### src/rtl/axis_keep_snooper.sv
// Passive AXI-Stream snooper: stores accepted beats into a claimed packet buffer,
// reporting per-beat byte counts, total packet length and overflow truncation.
//
// state   | meaning
// --------+---------------------------------------------------------------
// IDLE    | no buffer held; claim one whenever rdy_for_sn is high
// SKIP    | buffer held; discarding the tail of a packet already in flight
// CAPTURE | buffer held; writing beats, accumulating the byte length
// FULL    | buffer exhausted; discarding beats until TLAST, length frozen
module axis_keep_snooper #(
   parameter int DATA_WIDTH = 64,
   parameter int ADDR_WIDTH = 9,
   parameter int INC_WIDTH  = 8,
   parameter int LEN_WIDTH  = 16,
   parameter int PESS       = 0,
   parameter int KEEP_WIDTH = DATA_WIDTH / 8
) (
   input  logic                  clk,
   input  logic                  rst,
   input  logic [DATA_WIDTH-1:0] sn_TDATA,
   input  logic [KEEP_WIDTH-1:0] sn_TKEEP,
   input  logic                  sn_TVALID,
   input  logic                  sn_TREADY,
   input  logic                  sn_TLAST,
   output logic [ADDR_WIDTH-1:0] sn_addr,
   output logic [DATA_WIDTH-1:0] sn_wr_data,
   output logic                  sn_wr_en,
   output logic [INC_WIDTH-1:0]  sn_byte_inc,
   output logic [LEN_WIDTH-1:0]  sn_len,
   output logic                  sn_trunc,
   output logic                  sn_done,
   input  logic                  rdy_for_sn,
   output logic                  rdy_for_sn_ack
);

   typedef enum logic [1:0] {
      ST_IDLE    = 2'd0,
      ST_SKIP    = 2'd1,
      ST_CAPTURE = 2'd2,
      ST_FULL    = 2'd3
   } state_t;

   localparam int                    LSUM_W   = LEN_WIDTH + 1;
   localparam logic [ADDR_WIDTH-1:0] ADDR_MAX = '1;

   logic [DATA_WIDTH-1:0] t_data;
   logic [KEEP_WIDTH-1:0] t_keep;
   logic                  t_valid;
   logic                  t_ready;
   logic                  t_last;

   generate
      if (PESS != 0) begin : g_pess
         logic [DATA_WIDTH-1:0] t_data_q, t_data_d;
         logic [KEEP_WIDTH-1:0] t_keep_q, t_keep_d;
         logic                  t_valid_q, t_valid_d;
         logic                  t_ready_q, t_ready_d;
         logic                  t_last_q, t_last_d;

         always_comb begin
            t_data_d  = sn_TDATA;
            t_keep_d  = sn_TKEEP;
            t_valid_d = sn_TVALID;
            t_ready_d = sn_TREADY;
            t_last_d  = sn_TLAST;
         end

         always_ff @(posedge clk) begin
            if (rst) begin
               t_data_q  <= '0;
               t_keep_q  <= '0;
               t_valid_q <= 1'b0;
               t_ready_q <= 1'b0;
               t_last_q  <= 1'b0;
            end else begin
               t_data_q  <= t_data_d;
               t_keep_q  <= t_keep_d;
               t_valid_q <= t_valid_d;
               t_ready_q <= t_ready_d;
               t_last_q  <= t_last_d;
            end
         end

         assign t_data  = t_data_q;
         assign t_keep  = t_keep_q;
         assign t_valid = t_valid_q;
         assign t_ready = t_ready_q;
         assign t_last  = t_last_q;
      end else begin : g_direct
         assign t_data  = sn_TDATA;
         assign t_keep  = sn_TKEEP;
         assign t_valid = sn_TVALID;
         assign t_ready = sn_TREADY;
         assign t_last  = sn_TLAST;
      end
   endgenerate

   state_t                state_q, state_d;
   logic [ADDR_WIDTH-1:0] addr_q, addr_d;
   logic [LEN_WIDTH-1:0]  len_q, len_d;

   logic                  beat;
   logic                  last;
   logic [INC_WIDTH-1:0]  inc;
   logic [LSUM_W-1:0]     len_sum;
   logic [LEN_WIDTH-1:0]  len_sat;

   assign beat = t_valid & t_ready;
   assign last = beat & t_last;

   always_comb begin
      inc = '0;
      for (int i = 0; i < KEEP_WIDTH; i++) begin
         inc = inc + INC_WIDTH'(t_keep[i]);
      end
   end

   assign len_sum = {1'b0, len_q} + LSUM_W'(inc);
   assign len_sat = len_sum[LEN_WIDTH] ? '1 : len_sum[LEN_WIDTH-1:0];

   assign sn_addr     = addr_q;
   assign sn_wr_data  = t_data;
   assign sn_byte_inc = inc;

   always_comb begin
      state_d        = state_q;
      addr_d         = addr_q;
      len_d          = len_q;
      sn_wr_en       = 1'b0;
      sn_done        = 1'b0;
      sn_trunc       = 1'b0;
      sn_len         = '0;
      rdy_for_sn_ack = 1'b0;
      // Reset cycles produce no strobes even though the state register lags by a cycle.
      if (!rst) begin
         case (state_q)
            ST_IDLE: begin
               rdy_for_sn_ack = rdy_for_sn;
               if (rdy_for_sn && last) begin
                  state_d = ST_CAPTURE;
               end else if (rdy_for_sn) begin
                  state_d = ST_SKIP;
               end
            end
            ST_SKIP: begin
               if (last) begin
                  state_d = ST_CAPTURE;
               end
            end
            ST_CAPTURE: begin
               sn_wr_en = beat && (inc != '0);
               if (beat) begin
                  len_d = len_sat;
               end
               if (sn_wr_en) begin
                  if (addr_q == ADDR_MAX && !t_last) begin
                     state_d = ST_FULL;
                  end else begin
                     addr_d = addr_q + ADDR_WIDTH'(1);
                  end
               end
               if (last) begin
                  sn_done = 1'b1;
                  sn_len  = len_sat;
               end
            end
            ST_FULL: begin
               if (last) begin
                  sn_done  = 1'b1;
                  sn_trunc = 1'b1;
                  sn_len   = len_q;
               end
            end
            default: state_d = ST_IDLE;
         endcase

         // A ready buffer at packet end is claimed at once so the next packet is not missed.
         if (sn_done) begin
            addr_d         = '0;
            len_d          = '0;
            rdy_for_sn_ack = rdy_for_sn;
            state_d        = rdy_for_sn ? ST_CAPTURE : ST_IDLE;
         end
      end
   end

   always_ff @(posedge clk) begin
      if (rst) begin
         state_q <= ST_IDLE;
         addr_q  <= '0;
         len_q   <= '0;
      end else begin
         state_q <= state_d;
         addr_q  <= addr_d;
         len_q   <= len_d;
      end
   end

endmodule

### config.mk
export PLATFORM = asap7
export DESIGN_NAME = axis_keep_snooper
export DESIGN_NICKNAME = d
export VERILOG_FILES = /design/src/rtl/axis_keep_snooper.sv
export SDC_FILE = /design/constraint.sdc
export NUM_CORES = 1
export LEC_CHECK = 0
export BUFFER_PORTS_ARGS = -buffer_cell BUFx3_ASAP7_75t_R
export CAP_MARGIN = 20
export CORE_MARGIN = 0.75
export CORE_UTILIZATION = 45
export CORNER = BC
export DETAILED_ROUTE_END_ITERATION = 10
export PLACE_DENSITY = 0.86
export SYNTH_ARGS = -nofsm -noshare
export SYNTH_HDL_FRONTEND = slang
export SYNTH_SLANG_ARGS = --single-unit
### constraint.sdc
# times in ps, capacitances in fF
create_clock -name clk -period 630 [get_ports clk]
set_input_delay 63 -clock clk [delete_from_list [all_inputs] [get_ports clk]]
set_output_delay 63 -clock clk [all_outputs]
set_load 1 [all_outputs]
==> impl_metrics.yaml, run 1 <==
routing:
  wire_per_inst_um: 1.81
  vias: 2560
  ant_nets: 0
  route.detailed.drc: 0
  drtPass1Iterations: 3
  vias_per_cell: 7.03
  drt-total-wl_um: 659
  drt_iter0_drc: 55
timing:
  hold_viol: 0
  fin_crit_sh: 0.968
  fin_setup_tns_ps: 0
  maxSlewViolCount: 0
  rsz0062_at_grt: "no"
  worst_slew_pin_slew_ps: 85.5
  setup_viol: 0
  slew-limit-headroom: 0.733
  fin_crit_ps: 610
  fin_skew_ps: 3.45
  max_freq_ghz: 1.64
yosys:
  postSynthCellCount: 322
  avgSynthCellArea_um2: 0.110
  ys_ff_latch: 27
  synthTopCellsByArea: "DFFHQNx1, BUFx2, OA211x2"
  yosys_warnings: 1
  synth_top_area_share: 0.222
  synthesis.area_um2: 35.5
  yosysTopAreaCell: "DFFHQNx1"
  ys_seq_area_frac: 0.222
  synth_cell_types: 39
critical_path:
  worstRegToRegCells: 10
  worstReg2RegStart: "len_q[0]$_SDFFE_PP0P_"
  reg2reg_slack_ps: 334
  r2r-end: "len_q[10]$_SDFFE_PP0P_"
  endpoint_kind: "primary output"
  critPathKind: "in -> out"
  path_max_fanout: 6
  cp.arrival_ps: 547
  crit_path_start_kind: "input port"
  crit_required_ps: 567
  cp-startpoint: "sn_TKEEP[1]"
pwr:
  clock_power_share: 0.245
  p_leak_nw: 23.2
  peakVddDrop_mv: 1.11
  pwr-share-seq: 0.429
  comb_power_share: 0.327
  internal_power_mw: 0.107
  swShare: 0.309
  power_density_nw_per_um2: 4250
  switching_power_mw: 0.0477
cells_and_area:
  instances_no_fill: 364
  drive_gt1_frac: 0.383
  finalInstanceArea_um2: 36.3
  area_growth_pct: 2.09
  fin_util: 0.474
  diodes: 0
  finalNetCount: 385
place:
  place_area_um2: 35.6
  portBuffers: 46
  hpwl_um: 516
  gp_congestion: 0.544
  place_inst: 358
cts:
  clock_latency_ps: 38
  cts_root_buf: "BUFx2"
  clockBufferDepth: 2
  tritoncts: "done"
  htree_levels: 1
  cts-hold-fix-buffers: 0
  cts.clk_slew.worst_paths_ps: 34
  post_cts_resized: 0
  cts_buffers: 3
  clock-sinks: 27
die:
  core_area_um2: 76.5
  fp-row-count: 32
  die_x_um: 10.4
  fp.dieH_um: 10.4
  die_area_um2: 108
  ioPinCount: 179
  start_util: 0.464
outcome:
  status: "finished, final reports clean"
hold_path:
  hold_end: "sn_addr[8]$_SDFFE_PP0P_"
  worstHoldPathCells: 1
  holdCritPathClass: "reg -> reg"
  hp-start: "sn_addr[8]$_SDFFE_PP0P_"
grt:
  overflow: 0
  grt_pass1_wl_mm: 1.09
  grt_max_degree: 18
  grt_pass1_vias: 2485
  grtUsageTotal: 0.0744
run:
  maxCapViolations: 0
==> worst max-delay path: stages <==
cell and delay, ps:
BUFx3 9, INVx1 8, FAx1 43, FAx1 79, FAx1 31, INVx2 14
FAx1 51, XNOR2x2 30, FAx1 34, NAND2x1 10, OR5x1 33, OA21x2 15
OR4x1 35, AO21x1 33, OR4x1 30, AND3x1 13, BUFx3 13
==> through the flow <==
stage,setup WS (ps),total power [mW],hold WS [ps]
global route,1.06,0.159,43.5
detailed placement,-2.18,0.116,39.5
global placement,6.03,0.116,39.5
floorplan,38.0,0.114,37.4
finish,20.1,0.154,41.6
CTS,20.3,0.154,41.9
==> power groups by stage <==
stage                     registers (mW)  logic [mW]  clock network, mW
after detailed placement          0.0686      0.0477                  0
after global placement            0.0686      0.0471                  0
after CTS                         0.0661      0.0504             0.0379
final                             0.0661      0.0504             0.0377
after floorplan                   0.0680      0.0462                  0
after global routing              0.0662      0.0531             0.0394
==> synth_stat cells, drive strengths merged <==
library cell and number:
AO32 1, NOR2 10, NAND2 8, MAJ 1, NOR3 1, OR5 4, OA31 2, AOI221 6
DFFHQN 27, OR3 17, AOI21 5, XNOR2 6, BUF 79, OAI21 14, AND3 20, OA21 5
OA211 16, TIELO 1, AO21 18, FA 6, AND4 4, AND2 9, OR2 10, OR4 10
INV 37, AOI211 3, NAND3 2
==> state kept, by name (all words and copies together), names as in the netlist <==
signal,flops
state_q,2
len_q,16
sn_addr,9
==> area by class of cell <==
type                            instances  area [um^2]
Tie cell                                4        0.175
Fill cell                             433         40.2
Inverter                               37         1.69
Timing Repair Buffer                   50         4.37
Tap cell                               64         1.87
Clock buffer                            4        0.452
Sequential cell                        27         7.87
Multi-Input combinational cell        178         19.8
==> layout by cell type, fill, tap and decap left out, types with 10 or more instances in the layout <==
cell type	instances
OR2x2	10
INVx1	33
AO21x1	17
OR3x1	15
BUFx3	50
DFFHQNx1	27
OAI21x1	14
OA211x2	16
AND3x1	19
==> timing repair <==
| item | 4_1_cts | 5_1_grt |
|---|---|---|
| setup endpoints to repair | 1 | 0 |
| hold endpoints to repair | 0 | 0 |
| setup buffers | 2 | 0 |
==> worst max-delay path by stage <==
stage | end | slack [ps]
floorplan | sn_len[12] | 38
global placement | sn_len[12] | 6
detailed placement | sn_len[12] | -2
CTS | sn_len[12] | 20
global route | sn_len[12] | 1
finish | sn_len[12] | 20
==> metal layers <==
metal,global-route usage,vias to the layer above,routed length [um]
M7,0,-,0
M6,0.00965,0,4
M5,0.0268,28,35
M4,0.0227,117,64
M3,0.141,134,305
M2,0.167,1307,248
M1,-,974,-
==> logic make-up (layout without fill, tap and decap cells) <==
group,Yosys count,after routing,share of synthesized area
DFF,27,27,0.222
buffers and inverters,116,91,0.219
adders and majority gates,7,7,0.0382
and+or+nand+nor,95,95,0.254
xor gates and xnor gates,6,6,0.0271
AOI/OAI and AO/OA,70,70,0.239
other,1,4,0.00123
No activity file was read; power rests on OpenSTA's default activity.
==> run 2: changes to the inputs <==
--- a/config.mk
+++ b/config.mk
@@ -12,6 +12,7 @@
 export CORNER = BC
 export DETAILED_ROUTE_END_ITERATION = 10
 export PLACE_DENSITY = 0.86
+export REMOVE_ABC_BUFFERS = 1
 export SYNTH_ARGS = -nofsm -noshare
 export SYNTH_HDL_FRONTEND = slang
 export SYNTH_SLANG_ARGS = --single-unit
==> run 2 against run 1 <==
Effect of this change:
- design area down 0.24%
- die area unchanged
- largest power group unchanged
- combinational power down 2%
- setup slack worse by 1.9 ps
- critical path type unchanged
- clock-buffer cell count unchanged
- sequential cell count unchanged
- maximum frequency down 0.31%
- critical path depth unchanged
- first-iteration DRC count down 25%
- clock power up 1%
- clock skew up 0.18 ps
==> impl_metrics.yaml, run 2 (synthesized netlist as in run 1, its figures left out) <==
pwr:
  comb_power_share: 0.321
  peakVddDrop_mv: 1.05
  power_density_nw_per_um2: 4240
  internal_power_mw: 0.105
  switching_power_mw: 0.0479
  p_leak_nw: 23.2
  swShare: 0.312
  pwr-share-seq: 0.431
  clock_power_share: 0.248
timing:
  fin_crit_ps: 612
  maxSlewViolCount: 0
  setup_viol: 0
  rsz0062_at_grt: "no"
  hold_viol: 0
  fin_ws_ps: 18.2
  fin_setup_tns_ps: 0
  fin_crit_sh: 0.971
  worst_slew_pin_slew_ps: 85.6
  slew-limit-headroom: 0.733
  fin_skew_ps: 3.62
  max_freq_ghz: 1.63
  hold_ws_ps: 42.1
cts:
  clock_latency_ps: 39
  post_cts_resized: 0
  cts_buffers: 3
  cts.clk_slew.worst_paths_ps: 35
  clock-sinks: 27
  cts_root_buf: "BUFx2"
  clockBufferDepth: 2
  htree_levels: 1
  tritoncts: "done"
die:
  fp-row-count: 32
  ioPinCount: 179
  fp.dieH_um: 10.4
  die_area_um2: 108
  die_x_um: 10.4
  start_util: 0.464
  core_area_um2: 76.5
outcome:
  status: "finished, final reports clean"
place:
  dpl_worst_slack_ps: 0.960
  place_inst: 358
  portBuffers: 46
  gp_congestion: 0.641
  hpwl_um: 978
  place_area_um2: 35.6
routing:
  ant_nets: 0
  vias_per_cell: 7.44
  drtPass1Iterations: 3
  dr_wl_m4_um: 332
  wire_per_inst_um: 3.13
  wl_m2_um: 272
  drt-total-wl_mm: 1.14
  wl_m3_um: 326
  drt_iter0_drc: 41
  vias: 2701
  route.detailed.drc: 0
critical_path:
  crit_path_start_kind: "input port"
  path_max_fanout: 6
  critPathKind: "in -> out"
  reg2reg_slack_ps: 334
  endpoint_kind: "primary output"
  cp.arrival_ps: 549
  crit_required_ps: 567
grt:
  grtUsageTotal: 0.122
  grt_max_degree: 18
  grt_pass1_vias: 2374
  grt_pass1_wl_mm: 1.54
  overflow: 0
cells_and_area:
  regMostFlops: "len_q"
  drive_gt1_frac: 0.381
  area_growth_pct: 1.85
  finalInstanceArea_um2: 36.2
  instances_no_fill: 363
  layout_common_cells: "BUFx3, INVx1, DFFHQNx1, AND3x1, AO21x1"
  largest_reg_flops: 16
  diodes: 0
  finalNetCount: 384
  final_common_cell: "BUFx3"
hold_path:
  holdCritPathClass: "reg -> reg"
run:
  maxCapViolations: 0
run 2: changes by cell type in the layout (fill, tap and decap cells not counted), sizes merged:
cell | before | now
BUF | 54 | 53
run 2: worst paths after layout:
kind | startpoint | endpoint | cells after the start
worst min-delay path | len_q[15]$_SDFFE_PP0P_ | len_q[15]$_SDFFE_PP0P_ | 1
worst max register to register | len_q[0]$_SDFFE_PP0P_ | len_q[10]$_SDFFE_PP0P_ | 10
worst min register to register | len_q[15]$_SDFFE_PP0P_ | len_q[15]$_SDFFE_PP0P_ | 1
worst max-delay path | sn_TKEEP[1] | sn_len[12] | 17
run 2: repair_timing:
item	in CTS	in global routing
setup buffers	0	1
hold buffers	0	0
endpoints found under the setup margin	0	15
run 2: power groups by stage:
| stage | registers, mW | clock network (mW) | logic, mW |
|---|---|---|---|
| 2_1_floorplan | 0.0684 | 0 | 0.0348 |
| 3_3_place_gp | 0.0686 | 0 | 0.0472 |
| 3_5_place_dp | 0.0686 | 0 | 0.0476 |
| 4_1_cts | 0.0661 | 0.0380 | 0.0477 |
| 5_1_grt | 0.0662 | 0.0399 | 0.0513 |
| 6_report | 0.0661 | 0.0381 | 0.0492 |
run 2: worst max-delay path, cell delays in order:
cell and delay [ps]:
BUFx3 9, INVx1 8, FAx1 44, FAx1 79, FAx1 31, INVx2 13, FAx1 51, XNOR2x2 31
FAx1 33, NAND2x1 10, OR5x1 33, OA21x2 15, OR4x1 35, AO21x1 33, OR4x1 30, AND3x1 14
BUFx3 13
run 2: metrics by stage:
| step | power (mW) | util |
|---|---|---|
| final | 0.153 | 0.473 |
| after global routing | 0.157 | 0.473 |
| after CTS | 0.152 | 0.472 |
| after floorplan | 0.103 | - |
| after global placement | 0.116 | 0.466 |
| after detailed placement | 0.116 | 0.466 |
run 2: layer usage:
metal | vias to the layer above | track usage
M1 | 973 | -
M2 | 1365 | 0.178
M3 | 223 | 0.142
M4 | 108 | 0.190
M5 | 26 | 0.105
M6 | 6 | 0.0362
M7 | - | 0
run 2: layout make-up:
cell class	instances	area [um^2]
Fill cell	410	40.3
Multi-Input combinational cell	178	19.8
Sequential cell	27	7.87
Timing Repair Buffer	49	4.29
Tap cell	64	1.87
Inverter	37	1.69
Clock buffer	4	0.452
Tie cell	4	0.175
==> run 3: changes to the inputs <==
--- a/config.mk
+++ b/config.mk
@@ -7,12 +7,12 @@
 export LEC_CHECK = 0
 export BUFFER_PORTS_ARGS = -buffer_cell BUFx3_ASAP7_75t_R
 export CAP_MARGIN = 20
-export CORE_MARGIN = 0.75
 export CORE_UTILIZATION = 45
 export CORNER = BC
 export DETAILED_ROUTE_END_ITERATION = 10
 export PLACE_DENSITY = 0.86
 export REMOVE_ABC_BUFFERS = 1
+export SETUP_SLACK_MARGIN = 20.0
 export SYNTH_ARGS = -nofsm -noshare
 export SYNTH_HDL_FRONTEND = slang
 export SYNTH_SLANG_ARGS = --single-unit
==> constraint.sdc (replaced) <==
# times in ps, capacitances in fF
create_clock -name clk -period 606 [get_ports clk]
set_input_delay 60.6 -clock clk [delete_from_list [all_inputs] [get_ports clk]]
set_output_delay 60.6 -clock clk [all_outputs]
set_load 1 [all_outputs]
==> run 3 against run 2 <==
Effect of this change:
- die area is 9.9% higher
- largest power group unchanged
- sequential cell count stayed put
- combinational power is 4.3% higher
- clock-buffer cell count is 1 lower
- sequential share of layout area hardly changed
- critical endpoint is now sn_len[15]
==> impl_metrics.yaml, run 3 (synthesized netlist as in run 1, its figures left out) <==
critical_path:
  worstRegToRegCells: 10
  crit_buf_inv: 4
  r2r-end: "len_q[10]$_SDFFE_PP0P_"
  critPathTopFamily: "adder cells"
  worstReg2RegStart: "len_q[0]$_SDFFE_PP0P_"
  cp.arrival_ps: 506
  crit_path_start_kind: "input port"
  reg2reg_slack_ps: 319
  endpoint_kind: "primary output"
  critPathKind: "in -> out"
  crit_cells: 17
  slowest_stage: "FAx1"
  cp_cell_sequence: "BUFx3, INVx1, FAx1, FAx1, FAx1, INVx2, FAx1, XNOR2x2, FAx1, NAND2x1, OR5x1, OA21x2, OA31x2, OR5x2, OR3x1, AOI21x1, BUFx3"
  max_stage_delay_ps: 57
  crit_required_ps: 545
  crit_top_cell: "FAx1"
  path_max_fanout: 8
outcome:
  status: "finished, final reports clean"
timing:
  fin_crit_sh: 0.934
  worst_slew_pin_slew_ps: 87.9
  fin_setup_tns_ps: 0
  hold_viol: 0
  fin_crit_ps: 566
  fin_skew_ps: 3.97
  maxSlewViolCount: 0
  slew-limit-headroom: 0.725
  rsz0062_at_grt: "no"
  setup_viol: 0
  max_freq_ghz: 1.77
cts:
  tritoncts: "done"
  cts_buffers: 3
  clockBufferDepth: 2
  htree_levels: 1
  cts-hold-fix-buffers: 0
  cts.clk_slew.worst_paths_ps: 38
  clock-sinks: 27
  clock_latency_ps: 41
  cts_root_buf: "BUFx2"
pwr:
  p_leak_nw: 23.3
  power_density_nw_per_um2: 4220
  peakVddDrop_mv: 0.992
place:
  place_area_um2: 35.8
  gp_congestion: 0.562
  portBuffers: 46
  hpwl_um: 954
cells_and_area:
  final_common_cell: "BUFx3"
  diodes: 0
  finalNetCount: 386
  layout_common_cells: "BUFx3, INVx1, DFFHQNx1, AND3x1"
  fin_util: 0.474
  largest_reg_flops: 16
  regMostFlops: "len_q"
  area_growth_pct: 2.05
  drive_gt1_frac: 0.389
  finalInstanceArea_um2: 36.3
grt:
  grt_util_m2: 0.166
  grt_max_degree: 18
  grt_pass1_vias: 2359
  overflow: 0
  grt_pass1_wl_mm: 1.53
  grtUsageTotal: 0.109
  grt_use_m4: 0.173
  use_m3: 0.120
  grt_busiest_layer: "M4"
die:
  start_util: 0.464
  die_x_um: 10.9
  fp-row-count: 32
  fp.dieH_um: 10.9
  ioPinCount: 179
  core_area_um2: 76.5
  die_area_um2: 118
routing:
  drt-total-wl_mm: 1.11
  vias_per_cell: 7.36
  wire_per_inst_um: 3.03
  route.detailed.drc: 0
  ant_nets: 0
  vias: 2685
  drt_iter0_drc: 76
  drtPass1Iterations: 2
run:
  maxCapViolations: 0
hold_path:
  hold_end: "len_q[15]$_SDFFE_PP0P_"
  hp-start: "len_q[15]$_SDFFE_PP0P_"
  holdCritPathClass: "reg -> reg"
  worstHoldPathCells: 1
-- run 3: worst max path at each step --
stage | from | end | slack, ps
after floorplan | sn_TKEEP[1] | sn_len[15] | 15
after global placement | sn_TKEEP[1] | sn_len[12] | 25
after detailed placement | sn_TKEEP[1] | sn_len[12] | 18
after CTS | sn_TKEEP[1] | sn_len[12] | 33
after global routing | sn_TKEEP[0] | sn_len[15] | 21
final | sn_TKEEP[0] | sn_len[15] | 40
-- run 3: layout make-up --
class                      instances  area, um^2
inverter                          37        1.69
tie                                4       0.175
clock inverter                     1       0.117
multi-input combinational        178        19.9
sequential                        27        7.87
tap                               64        1.87
timing repair buffer              51        4.46
clock buffer                       3       0.219
fill                             400        40.3
-- run 3: timing repair --
item | CTS | global route
pin swaps | 1 | 2
setup buffers | 1 | 0
gates resized for setup | 0 | 1
setup endpoints to repair | 2 | 3
-- run 3: through the flow --
stage	total power, mW	instances	worst slack [ps]	hold slack, ps
floorplan	0.107	246	15.3	37.4
global placement	0.122	360	25.1	39.6
detailed placement	0.122	360	18.4	39.9
CTS	0.154	365	33.3	42.4
global route	0.158	365	21.4	43.7
finish	0.153	365	39.9	42.4
-- run 3: where the power goes --
group          internal, mW  leakage (nW)  switching, mW
clock network       0.00866         0.228         0.0243
logic                0.0245          18.6         0.0268
registers            0.0676          4.45        0.00121
total                 0.101          23.3         0.0523
-- run 3: per-layer routing --
metal | wire length [um] | up-vias
M7 | 0 | -
M5 | 148 | 22
M6 | 41 | 6
M4 | 332 | 111
M1 | - | 976
M2 | 282 | 1344
M3 | 299 | 226
